===== src/rtl/load_store_unit.sv =====
// load_store_unit
//   Bridges the execute stage to a word-addressed data memory. Accepts
//   byte-addressed byte/half/word loads and stores, checks alignment, range
//   and size, selects little-endian lanes, extends load data and performs
//   read-modify-write for sub-word stores (the memory writes whole words).
//
// Ports
//   clk, rst                 clock (rising edge), async active-high reset
//   req_valid / req_ready    request handshake
//   req_we, req_size,        request fields: store flag, size (00 b, 01 h,
//   req_unsigned, req_addr,  10 w, 11 illegal), zero-extend flag, byte
//   req_wdata                address, right-justified store data
//   resp_valid, resp_rdata,  one-cycle completion pulse with extended load
//   resp_err                 data and error flag
//   mem_we, mem_addr,        memory write strobe, word address, write word
//   mem_wdata, mem_rdata     and combinational read data of mem_addr
//
// Handshake: a request transfers on a rising edge where req_valid and
// req_ready are both 1; req_ready is high only in IDLE, so a single request
// is in flight. resp_valid is a one-cycle pulse with no backpressure.
module load_store_unit #(
  parameter int DEPTH = 1024,
  parameter int AW    = $clog2(DEPTH)
) (
  input  logic          clk,
  input  logic          rst,
  input  logic          req_valid,
  output logic          req_ready,
  input  logic          req_we,
  input  logic [1:0]    req_size,
  input  logic          req_unsigned,
  input  logic [31:0]   req_addr,
  input  logic [31:0]   req_wdata,
  output logic          resp_valid,
  output logic [31:0]   resp_rdata,
  output logic          resp_err,
  output logic          mem_we,
  output logic [AW-1:0] mem_addr,
  output logic [31:0]   mem_wdata,
  input  logic [31:0]   mem_rdata
);

  typedef enum logic [1:0] {
    IDLE  = 2'd0,
    READ  = 2'd1,
    WRITE = 2'd2,
    RESP  = 2'd3
  } state_t;

  localparam logic [1:0] SZ_BYTE = 2'b00;
  localparam logic [1:0] SZ_HALF = 2'b01;
  localparam logic [1:0] SZ_WORD = 2'b10;

  state_t      state;

  // Latched request fields (the word address lives in mem_addr).
  logic        we_q;
  logic [1:0]  size_q;
  logic        uns_q;
  logic [1:0]  off_q;

  logic [31:0] word_q;  // store data, then merged RMW word; drives mem_wdata
  logic [31:0] load_q;  // extended load result, nonzero only in RESP
  logic        err_q;   // error flag, nonzero only in RESP

  logic        req_err;
  logic [7:0]  byte_sel;
  logic [15:0] half_sel;
  logic [31:0] load_ext;
  logic [31:0] merged;

  // Request checks on the live request, evaluated at acceptance.
  always_comb begin
    req_err = 1'b0;
    if (req_size == 2'b11)                            req_err = 1'b1;
    if (req_size == SZ_HALF && req_addr[0])           req_err = 1'b1;
    if (req_size == SZ_WORD && req_addr[1:0] != 2'b0) req_err = 1'b1;
    if ({2'b00, req_addr[31:2]} >= 32'(DEPTH))        req_err = 1'b1;
  end

  // Lane selection and extension of the word read during READ.
  always_comb begin
    byte_sel = mem_rdata[7:0];
    case (off_q)
      2'd0: byte_sel = mem_rdata[7:0];
      2'd1: byte_sel = mem_rdata[15:8];
      2'd2: byte_sel = mem_rdata[23:16];
      2'd3: byte_sel = mem_rdata[31:24];
      default: byte_sel = mem_rdata[7:0];
    endcase
    half_sel = off_q[1] ? mem_rdata[31:16] : mem_rdata[15:0];
    case (size_q)
      SZ_BYTE: load_ext = {{24{byte_sel[7] & ~uns_q}}, byte_sel};
      SZ_HALF: load_ext = {{16{half_sel[15] & ~uns_q}}, half_sel};
      default: load_ext = mem_rdata;
    endcase
  end

  // Sub-word store merge: new lane(s) from the latched store data, all other
  // bytes from the word just read.
  always_comb begin
    merged = mem_rdata;
    if (size_q == SZ_BYTE) begin
      case (off_q)
        2'd0: merged[7:0]   = word_q[7:0];
        2'd1: merged[15:8]  = word_q[7:0];
        2'd2: merged[23:16] = word_q[7:0];
        2'd3: merged[31:24] = word_q[7:0];
        default: merged = mem_rdata;
      endcase
    end else if (size_q == SZ_HALF) begin
      if (off_q[1]) merged[31:16] = word_q[15:0];
      else          merged[15:0]  = word_q[15:0];
    end
  end

  always_ff @(posedge clk or posedge rst) begin
    if (rst) begin
      state    <= IDLE;
      we_q     <= 1'b0;
      size_q   <= 2'b00;
      uns_q    <= 1'b0;
      off_q    <= 2'b00;
      mem_addr <= '0;
      word_q   <= '0;
      load_q   <= '0;
      err_q    <= 1'b0;
    end else begin
      case (state)
        IDLE: begin
          if (req_valid) begin
            we_q     <= req_we;
            size_q   <= req_size;
            uns_q    <= req_unsigned;
            off_q    <= req_addr[1:0];
            mem_addr <= req_addr[AW+1:2];
            word_q   <= req_wdata;
            load_q   <= '0;
            err_q    <= req_err;
            if (req_err)                  state <= RESP;
            else if (!req_we)             state <= READ;
            else if (req_size == SZ_WORD) state <= WRITE;
            else                          state <= READ;
          end
        end
        READ: begin
          if (we_q) begin
            word_q <= merged;
            state  <= WRITE;
          end else begin
            word_q <= mem_rdata;
            load_q <= load_ext;
            state  <= RESP;
          end
        end
        WRITE: state <= RESP;
        RESP: begin
          load_q <= '0;
          err_q  <= 1'b0;
          state  <= IDLE;
        end
        default: state <= IDLE;
      endcase
    end
  end

  // Strobes decode from state alone so an async reset drops them at once.
  assign req_ready  = (state == IDLE);
  assign resp_valid = (state == RESP);
  assign mem_we     = (state == WRITE);
  assign mem_wdata  = word_q;
  assign resp_rdata = load_q;
  assign resp_err   = err_q;

endmodule


===== config.mk =====
export PLATFORM = ihp-sg13g2
export DESIGN_NAME = load_store_unit
export DESIGN_NICKNAME = d
export VERILOG_FILES = /design/src/rtl/load_store_unit.sv
export SDC_FILE = /design/constraint.sdc
export NUM_CORES = 1
export LEC_CHECK = 0
export CAP_MARGIN = 25
export CORE_ASPECT_RATIO = 0.6
export CORE_MARGIN = 20
export CORE_UTILIZATION = 35
export CTS_CLUSTER_DIAMETER = 40
export DETAILED_ROUTE_END_ITERATION = 12
export DONT_BUFFER_PORTS = 1
export GPL_TIMING_DRIVEN = 0
export SLEW_MARGIN = 10
export SYNTH_ARGS = -nofsm -noshare
export SYNTH_HDL_FRONTEND = slang
export SYNTH_SLANG_ARGS = --single-unit

===== constraint.sdc =====
create_clock -name clk -period 2.8 [get_ports clk]
set_clock_uncertainty 0.1 [all_clocks]
set_input_delay 0.56 -clock clk [delete_from_list [all_inputs] [get_ports clk]]
set_output_delay 0.56 -clock clk [all_outputs]
set_load 0.01 [all_outputs]

=== After elaboration in Yosys (flattened, before gate mapping) ===
Index checks and enable logic that the tools add are counted.

* Register bits: 83
* Input bits: 103
* Output and inout port bits: 78

* Order comparisons: 1
* Eq/ne operators: 14
* Multiplexer cells: 29
* Bitwise operators: 3
* Reduce and logical (&&, ||, !) cells: 15

{| class="wikitable"
|+ Operators with widths
! cell !! count
|-
| $mux 32 || 6
|-
| $pmux 32 s2 || 2
|-
| $pmux 32 s3 || 1
|-
| $mux 16 || 3
|-
| $mux 8 || 4
|-
| $pmux 8 s4 || 1
|-
| $ge 30x11->1 const B || 1
|-
| $eq 2x2->1 const B || 6
|-
| $eq 2x1->1 const B || 4
|-
| $mux 2 || 4
|-
| $pmux 2 s4 || 1
|-
| $logic_not 2->1 || 3
|-
| $mux 1 || 6
|-
| $reduce_and 2->1 || 3
|-
| $reduce_and 3->1 || 2
|-
| $reduce_bool 2->1 || 3
|-
| $ne 5x5->1 const B || 1
|-
| $ne 2x2->1 const B || 2
|-
| $ne 4x4->1 const B || 1
|-
| $reduce_and 4->1 || 1
|-
| $reduce_bool 3->1 || 1
|-
| $and 1x1->1 || 2
|-
| $logic_and 1x1->1 || 2
|-
| $pmux 1 s2 || 1
|-
| $not 1->1 || 1
|}

=== Logic depth before layout (Yosys ltp) ===
Gate-level depths: netlist of the first run.

* Word-level depth: 8
* Mapped depth: 10
* Gate-level depth less buffers: 5

=== Worst setup path before layout of the first run ===
OpenSTA, ideal clock, no wires.

* Kind: input port to flip-flop
* Start: input mem_rdata[31]
* End: register load_q[24], in the netlist resp_rdata[24]
* Library setup time: 120 ps
* Data arrival time: 1208 ps
* Data required time: 2580 ps
* Setup slack: 1372 ps
* Stages: 8
* Cell sequence: buf_2 > mux2_1 > a22oi_1 > nand2_1 > nand3_1 > buf_4 > buf_8 > nand2_1

* Cells in the longest elaborated chain, start to end: 5
* Elaborated cells between the ends (all ways): 7
* Those cells by class: mux (5); bitwise (2)

{| class="wikitable"
|+ Ends and longest elaborated chain
! element !! RTL line !! RTL
|-
| from (decl) || 40 || <nowiki>input logic [31:0] mem_rdata</nowiki>
|-
| $pmux 8 s4 or $mux 16 (tied branches) || 84, 91 ||
|-
| $and 1x1->1, on equally long branches || 93, 94 ||
|-
| $pmux 32 s2 * || 92 || <nowiki>case (size_q)</nowiki>
|-
| $mux 32 * || 147 || <nowiki>if (we_q) begin</nowiki>
|-
| $pmux 32 s3 * || 129 || <nowiki>case (state)</nowiki>
|-
| to (signal assigned) || 152 || <nowiki>load_q <= load_ext;</nowiki>
|-
| to (decl) || 63 || <nowiki>logic [31:0] load_q;</nowiki>
|}

Mark *: on every way between the ends. The rest lies on a longest branch, timed or not. The select of a mux whose other input is x is not followed.
A chain may end at the register's enable or synchronous reset.

=== Worst setup path after layout of the first run ===
* Start: register state[0]
* End: register word_q[2], in the netlist mem_wdata[2]

* Cells in the longest elaborated chain, start to end: 3
* Elaborated cells between the ends (all ways): 8
* Those cells by class: eq/ne (4); mux (1); reduce/logical (3)

{| class="wikitable"
|+ Ends and longest elaborated chain
! element !! RTL line !! RTL
|-
| from (decl) || 54 || <nowiki>state_t state;</nowiki>
|-
| from (signal assigned) || 119 || <nowiki>state <= IDLE;</nowiki>
|-
| from (signal assigned) || 140 || <nowiki>if (req_err) state <= RESP;</nowiki>
|-
| from (signal assigned) || 141 || <nowiki>else if (!req_we) state <= READ;</nowiki>
|-
| $eq 2x1->1 or $logic_not 2->1 (tied branches) || 129 ||
|-
| $ne 5x5->1 (no source line), or another cell as far along || - ||
|-
| $reduce_and 4->1 (no source line) || - ||
|-
| to (signal assigned) || 137 || <nowiki>word_q <= req_wdata;</nowiki>
|-
| to (signal assigned) || 148 || <nowiki>word_q <= merged;</nowiki>
|-
| to (signal assigned) || 151 || <nowiki>word_q <= mem_rdata;</nowiki>
|-
| to (decl) || 62 || <nowiki>logic [31:0] word_q;</nowiki>
|}

Parallel ways exist; a longest one is shown, timed or not.

==> results.cfg, run 1 <==
[detailed_routing]
vias = 4205
wl_metal4_um = 992
drt-metal2-wl_um = 11900
wl_metal3_um = 14000
dr.pass1.iters = 5
avgRoutedWirePerCell_um = 48.4
drt-vias-per-instance = 7.52
drc_errors = 0
wl_um = 27000
antenna_left = 0
topRoutingLayerUsed = Metal5
drt-initial-drc-count = 252

[synthesis]
avgSynthCellArea_um2 = 17.5
muxShareOfSynthArea = 0.109
ys_seq_area_frac = 0.480
synth_cells = 485
synth_nets = 588
synth.largest_area_cell = dfrbpq_1
synth_xor_area_frac = 0
synth_compound_area_frac = 0.180
synth_comb_area_leader = compound AO/OA/AOI/OAI gates
yosys.area_share.simple = 0.146
synth_flop_cell = dfrbpq_1
ys_warn_count = 1
yosysTopAreaCellShare = 0.480
netlist_top_cells_area = dfrbpq_1 48%, mux2_1 11%, nand2_1 5.8%
synthesis.area_um2 = 8470
ys_ff_latch = 83
synth_cell_types = 30

[clock_network]
cts_buffers = 17
cts_setup_buffers = 0
cts_tree = built
clock-root-buffer = buf_8
cts_resized = 0
cts_hold_buffers = 0
path_clk_slew_ns = 0.03
insertion_delay_ns = 0.30
cts-htree-levels = 4
cts_sinks = 83
clk_path_buf_depth = 2

[setup_path]
crit_family = buffers and inverters
cp-start-kind = register
crit_type = reg -> reg
worst_ep_required_time_ns = 2.88
cp.arrival_ns = 2.09
ff2ff_path_depth = 12
path_max_fanout = 8
rrSetupSlack_ns = 0.79
crit_slowest_cell = buf_1
critical_path.cell_chain = buf_16, buf_1, nor2b_2, buf_8, buf_1, nand2_2, buf_8, buf_1, nor2b_2, a21oi_2, buf_8, mux2_1
cpPeakStageDelay_ns = 0.26
worst-path-stages = 12
r2r_start = state[0]
end_kind = register
r2r-end = mem_wdata[2]
path_buf_inv = 7

[layout]
antenna_cells = 0
final_net_count = 651
layout_commonest_cell = dfrbpq_1
layout.area.seq_um2 = 4070
layout_common_cells = 83 x dfrbpq_1, 68 x nand2_1, 53 x buf_1, 53 x o21ai_1, 51 x mux2_1
area_growth_pct = 13.5
multiInputGateArea_um2 = 3680
drive_gt1_frac = 0.114
nFillCells = 1457
utilization = 0.409

[timing]
holdWs_ns = 0.217
hold_viol = 0
maxSlewHeadroom = 0.847
rsz0062_at_grt = false
setup_viol_count_final = 0
finalCriticalPeriod_ns = 2.01
drv_fanout = 1
report.final.slew_viol_count = 0
tightest_slew_ns = 0.383
timing.final.crit_share = 0.719
max_freq_mhz = 497
fin_tns_setup_ns = 0

[power_and_ir_drop]
combPwrFrac = 0.310
power.share.clock = 0.212
cellPowerDensity_nw_per_um2 = 625
leakage_nw = 926
vdd_drop_max_v = 0.0117
power_switching_share = 0.316
power_mw = 6.00
p_int_mw = 4.10
sequentialPowerShare = 0.478
p_sw_mw = 1.90

[hold_path]
min_to = mem_wdata[24]
holdCritPathClass = reg -> reg
whs_path_depth = 2
worstHoldStart = mem_wdata[24]

[placed_design]
port_buffers = 0
hpwl_um = 22700
globalplace.congestion = 0.599

[die]
dieArea_um2 = 38700
tap_cells = 0
io_pins = 181
die_height_um = 160
start_util = 0.360
die_x_um = 241
coreArea_um2 = 23500
row_count = 31

[status]
failed_checks = max-fanout violations
outcome = finished with violations

[global_route]
antenna_found_initial = 0
grt_pass1_wl_um = 36800
grt_max_degree = 17
grt_use_total = 0.0902
grt.overflow.total = 0
grt_pass1_vias = 4191

[flow_run]
drv_cap = 0
==> worst reg2reg max path, stage by stage, from the launching register on <==
cell and delay [ns]:
dfrbpq_1 0.21, buf_16 0.09, buf_1 0.15, nor2b_2 0.16, buf_8 0.09, buf_1 0.26, nand2_2 0.15, buf_8 0.11
buf_1 0.15, nor2b_2 0.09, a21oi_2 0.08, buf_8 0.11, mux2_1 0.14
==> synth_stat cells (3+ instances only) <==
master and instances:
buf_1 9, nor2_2 3, mux2_1 51, nor2b_2 4, o21ai_1 53, nor4_1 5
inv_1 21, a22oi_1 37, a221oi_1 27, nand2b_1 10, dfrbpq_1 83, nand3_1 3
a21oi_1 13, and2_1 7, buf_2 12, nor2b_1 9, nor3_1 7, buf_4 12
buf_8 9, nand2_1 68, nor2_1 22, a21o_1 9
==> worst max path at each step <==
stage | slack (ns) | to | start
global placement | -0.02 | mem_wdata[28] | rst
floorplan | 0.49 | mem_addr[0] | rst
global route | 0.73 | mem_wdata[21] | state[0]
finish | 0.79 | mem_wdata[2] | state[0]
detailed placement | 0.85 | mem_wdata[2] | state[0]
CTS | 0.83 | mem_wdata[16] | state[0]
==> final cells by class <==
| type | instances | share of cell area |
|---|---|---|
| inverter | 21 | 0.0119 |
| sequential | 83 | 0.423 |
| buffer | 43 | 0.0631 |
| timing repair buffer | 44 | 0.0332 |
| clock buffer | 17 | 0.0780 |
| clock inverter | 13 | 0.00736 |
| multi-input combinational | 338 | 0.383 |
==> layer usage <==
layer | track usage | vias up
Metal2 | 0.186 | 2071
Metal4 | 0.00362 | 19
Metal1 | - | 1940
Metal3 | 0.172 | 175
Metal5 | 0 | -
==> kinds of logic after synthesis <==
kind of cell | after synthesis
flops | 83
simple gates | 147
buf+inv | 64
compound gates | 140
mux | 51
==> power by group through the flow <==
stage	clock network [mW]	logic (mW)	registers, mW
after floorplan	0	1.32	2.70
after global placement	0	1.65	2.91
after detailed placement	0	1.80	2.91
after CTS	1.29	1.81	2.90
after global routing	1.33	1.97	2.94
final	1.27	1.86	2.87
==> metrics by stage <==
stage	worst slack (ns)	instance area, um2	instances
2_1_floorplan	0.494	8470	485
3_3_place_gp	-0.0150	8470	485
3_5_place_dp	0.849	8790	529
4_1_cts	0.826	9610	559
5_1_grt	0.726	9610	559
6_report	0.788	9610	559
==> state kept, by name (all words and copies together) (netlist names) <==
signal      cells
mem_addr       10
mem_wdata      32
off_q           2
resp_err        1
resp_rdata     32
size_q          2
state           2
uns_q           1
we_q            1
No activity file was read; power rests on OpenSTA's default activity.
==> inputs of run 2 (changes only) <==
Clock period 2.8 ns to 2.1 ns, I/O delays scaled along.
==> results.cfg, run 2 (synthesis gave the netlist of run 1 again) <==
[detailed_routing]
drt-vias-per-instance = 7.34
avgRoutedWirePerCell_um = 48.5
wl_um = 27200
dr.pass1.iters = 5
drt-initial-drc-count = 275
vias = 4110
antenna_left = 0
drc_errors = 0

[setup_path]
cp-start-kind = register
end_kind = register
crit_slowest_cell = buf_1
cpMostUsedCell = buf_1
crit_type = reg -> reg
worst_ep_required_time_ns = 2.16
cp.arrival_ns = 2.07
path_max_fanout = 8
critical_path.cell_chain = buf_16, buf_1, nor2b_2, buf_8, buf_1, nand2_2, buf_8, buf_1, nor2b_2, buf_4, a221oi_1, a22oi_1
cpPeakStageDelay_ns = 0.27
crit_family = buffers and inverters
path_buf_inv = 7

[layout]
area_growth_pct = 13.6
layout.area.seq_um2 = 4070
multiInputGateArea_um2 = 3680
layout_commonest_cell = dfrbpq_1
layout_common_cells = 83 x dfrbpq_1, 68 x nand2_1, 54 x buf_1, 53 x o21ai_1, 51 x mux2_1
final_net_count = 652
drive_gt1_frac = 0.116
antenna_cells = 0
finalInstanceArea_um2 = 9620
nFillCells = 1436

[timing]
report.final.slew_viol_count = 0
timing.final.crit_share = 0.956
maxSlewHeadroom = 0.843
fin_ws_ns = 0.0926
setup_viol_count_final = 0
hold_viol = 0
tightest_slew_ns = 0.393
drv_fanout = 1
fin_tns_setup_ns = 0
holdWs_ns = 0.125
finalCriticalPeriod_ns = 2.01
rsz0062_at_grt = false
max_freq_mhz = 498

[clock_network]
clock-root-buffer = buf_8
cts_sinks = 83
path_clk_slew_ns = 0.03
clk_path_buf_depth = 2
cts_setup_buffers = 0
cts_hold_buffers = 0
insertion_delay_ns = 0.31
cts_resized = 0
cts-htree-levels = 4
cts_tree = built
cts_buffers = 17

[global_route]
grt_max_degree = 17
grt_pass1_vias = 4209
grt.overflow.total = 0
grt_pass1_wl_um = 37600
antenna_found_initial = 0
grt_use_total = 0.0923

[status]
failed_checks = max-fanout violations
outcome = finished with violations

[die]
die_x_um = 241
dieArea_um2 = 38700
start_util = 0.360
coreArea_um2 = 23500
die_height_um = 160
io_pins = 181
tap_cells = 0
row_count = 31

[hold_path]
holdCritPathClass = in -> reg

[power_and_ir_drop]
power_mw = 8.03
vdd_drop_max_v = 0.0140
cellPowerDensity_nw_per_um2 = 835
leakage_nw = 930

[flow_run]
drv_cap = 0

[placed_design]
dp_slack_ns = 0.173
hpwl_um = 23000
port_buffers = 0
postPlaceCellArea_um2 = 8800
globalplace.congestion = 0.600
-- run 2: worst reg2reg max path, stage by stage, from the launching register on --
cell and delay [ns]:
dfrbpq_1 0.22, buf_16 0.10, buf_1 0.14, nor2b_2 0.16, buf_8 0.09, buf_1 0.27
nand2_2 0.14, buf_8 0.10, buf_1 0.14, nor2b_2 0.07, buf_4 0.13, a221oi_1 0.08
a22oi_1 0.13
-- run 2: path summary, 6_finish.rpt --
kind | start | endpoint | slack (ns) | cells after the start
worst min-delay path | mem_rdata[18] | mem_wdata[18] | 0.12 | 2
worst min register to register | mem_wdata[25] | mem_wdata[25] | 0.22 | 2
worst max register to register | state[0] | mem_wdata[20] | 0.09 | 12
min in group asynchronous | rst | we_q | 0.46 | 3
worst max-delay path | state[0] | mem_wdata[20] | 0.09 | 12
max in group asynchronous | rst | resp_rdata[25] | 0.90 | 5
-- run 2: final cells by class --
cell class                 instances  area share
multi-input combinational        338       0.383
sequential                        83       0.423
clock buffer                      17      0.0779
timing repair buffer              45      0.0340
inverter                          21      0.0121
buffer                            43      0.0630
clock inverter                    13     0.00736
-- run 2: power by group --
part           internal [mW]  switching (mW)
Clock                   1.16           0.544
Combinational           1.10            1.38
Sequential              3.21           0.628
Total                   5.47            2.55
-- run 2: per-layer routing --
| metal | routed length, um | global-route usage | vias up |
|---|---|---|---|
| Metal5 | 431 | 0.00464 | - |
| Metal4 | 765 | 0.00125 | 16 |
| Metal3 | 14000 | 0.174 | 168 |
| Metal2 | 11900 | 0.190 | 1983 |
| Metal1 | - | - | 1943 |
-- run 2: through the flow --
step            util  instances
2_1_floorplan      -        485
3_3_place_gp   0.360        485
3_5_place_dp   0.374        530
4_1_cts        0.409        560
5_1_grt        0.409        560
6_report       0.409        560
==> inputs of run 3 (changes only) <==
Settings changed: ABC_AREA from default to 1.
==> results.cfg, run 3 <==
[timing]
rsz0062_at_grt = false
timing.final.crit_share = 0.880
fin_tns_setup_ns = 0
max_freq_mhz = 541
setup_viol_count_final = 0
report.final.slew_viol_count = 0
finalCriticalPeriod_ns = 1.85
hold_viol = 0
tightest_slew_ns = 0.305
maxSlewHeadroom = 0.879
drv_fanout = 1

[layout]
layout_commonest_cell = nand2_1
layout.area.seq_um2 = 4070
drive_gt1_frac = 0.116
final_net_count = 762
multiInputGateArea_um2 = 3720
area_growth_pct = 13.2
antenna_cells = 0
utilization = 0.411
nFillCells = 1470
layout_common_cells = 135 x nand2_1, 83 x dfrbpq_1, 66 x inv_1, 52 x buf_1, 51 x nor2_1

[setup_path]
critical_path.cell_chain = inv_2, nor2_2, nand2_1, buf_4, buf_1, nand3b_1, buf_4, buf_1, buf_8, buf_1, nand2_1, o21ai_1
crit_family = buffers and inverters
cpMostUsedCell = buf_1
path_max_fanout = 8
path_buf_inv = 7
end_kind = register
worst_ep_required_time_ns = 2.17
crit_type = reg -> reg
cpPeakStageDelay_ns = 0.22
cp.arrival_ns = 1.91
ff2ff_path_depth = 12
cp-start-kind = register
crit_slowest_cell = dfrbpq_1
worst-path-stages = 12

[detailed_routing]
wl_metal4_um = 601
drt-metal2-wl_um = 11000
drt-initial-drc-count = 228
avgRoutedWirePerCell_um = 39.9
dr.pass1.iters = 4
drt-vias-per-instance = 6.44
vias = 4313
wl_metal3_um = 14900
drc_errors = 0
antenna_left = 0
wl_um = 26700

[die]
dieArea_um2 = 39100
coreArea_um2 = 23700
die_x_um = 242
die_height_um = 161
row_count = 31
tap_cells = 0
io_pins = 181
start_util = 0.363

[synthesis]
avgSynthCellArea_um2 = 14.4
yosysTopAreaCellShare = 0.473
synth_flop_cell = dfrbpq_1
synth_cell_types = 26
yosysMostFrequentCell = nand2_1
ys_warn_count = 1
ys_ff_latch = 83
synth_nets = 700
netlist_top_cells_area = dfrbpq_1 47%, nand2_1 11%, a21oi_1 4.9%
synthTopCellsByCount = 135 x nand2_1, 83 x dfrbpq_1, 54 x inv_1
synth.largest_area_cell = dfrbpq_1
ys_seq_area_frac = 0.473
synth_cells = 597
synthesis.area_um2 = 8590

[global_route]
grt.overflow.total = 0
grt_pass1_vias = 4532
grt_use_total = 0.0894
grt_max_degree = 17
grt_pass1_wl_um = 37100
antenna_found_initial = 0

[flow_run]
drv_cap = 0

[hold_path]
holdCritPathClass = in -> reg
whs_path_depth = 2

[status]
outcome = finished with violations
failed_checks = max-fanout violations

[placed_design]
hpwl_um = 23000
globalplace.congestion = 0.613
port_buffers = 0

[power_and_ir_drop]
vdd_drop_max_v = 0.0186
leakage_nw = 929
cellPowerDensity_nw_per_um2 = 801

[clock_network]
cts_sinks = 83
clock-root-buffer = buf_8
cts_tree = built
cts_setup_buffers = 0
cts_resized = 0
cts_hold_buffers = 0
cts-htree-levels = 4
insertion_delay_ns = 0.31
cts_buffers = 17
clk_path_buf_depth = 2
path_clk_slew_ns = 0.03
[run 3: report_power, final]
| part | switching [mW] | internal, mW |
|---|---|---|
| logic | 1.48 | 0.868 |
| registers | 0.596 | 3.15 |
| clock network | 0.543 | 1.16 |
[run 3: worst paths after layout]
path | end | startpoint | slack, ns
max | resp_rdata[2] | state[0] | 0.25
max in group asynchronous | resp_rdata[25] | rst | 0.77
min | mem_wdata[17] | mem_rdata[17] | 0.13
min in group asynchronous | mem_wdata[30] | rst | 0.56
max reg2reg | resp_rdata[2] | state[0] | 0.25
min reg2reg | resp_rdata[12] | resp_rdata[12] | 0.23
[run 3: kinds of logic (layout without fill, tap and decap cells)]
kind of cell / after synthesis / in the layout / synth area share
flops: 83 / 83 / 0.473
mux: 11 / 11 / 0.0232
buf+inv: 96 / 169 / 0.0935
compound gates: 133 / 133 / 0.154
simple gates: 274 / 274 / 0.256
[run 3: cell type report]
class	count	area share
buffer	34	0.0461
clock buffer	17	0.0770
clock inverter	13	0.00727
inverter	62	0.0367
multi-input combinational	418	0.383
sequential	83	0.418
timing repair buffer	43	0.0321
[run 3: per-layer routing]
metal / vias to the layer above / track usage / part of all wire
Metal1: 2178 / - / -
Metal2: 1996 / 0.171 / 0.41
Metal3: 119 / 0.182 / 0.56
Metal4: 20 / 0.000337 / 0.022
Metal5: - / 0.000708 / 0.0085
[run 3: worst reg2reg max path, delay by kind of cell (launching register included)]
kind / cells / stage delay (ns)
AOI/OAI and AO/OA: 1 / 0.05
buffers and inverters: 7 / 0.97
DFF: 1 / 0.22
and+or+nand+nor: 4 / 0.36
[run 3: through the flow]
stage | power (mW) | cells | area [um2] | hold WS (ns) | setup WS [ns]
detailed placement | 6.07 | 640 | 8910 | 0.228 | 0.277
CTS | 7.79 | 670 | 9730 | 0.111 | 0.305
finish | 7.80 | 670 | 9730 | 0.134 | 0.252
global placement | 5.82 | 597 | 8600 | 0.223 | 0.329
floorplan | 5.13 | 597 | 8600 | 0.183 | 0.649
global route | 8.16 | 670 | 9730 | 0.101 | 0.170
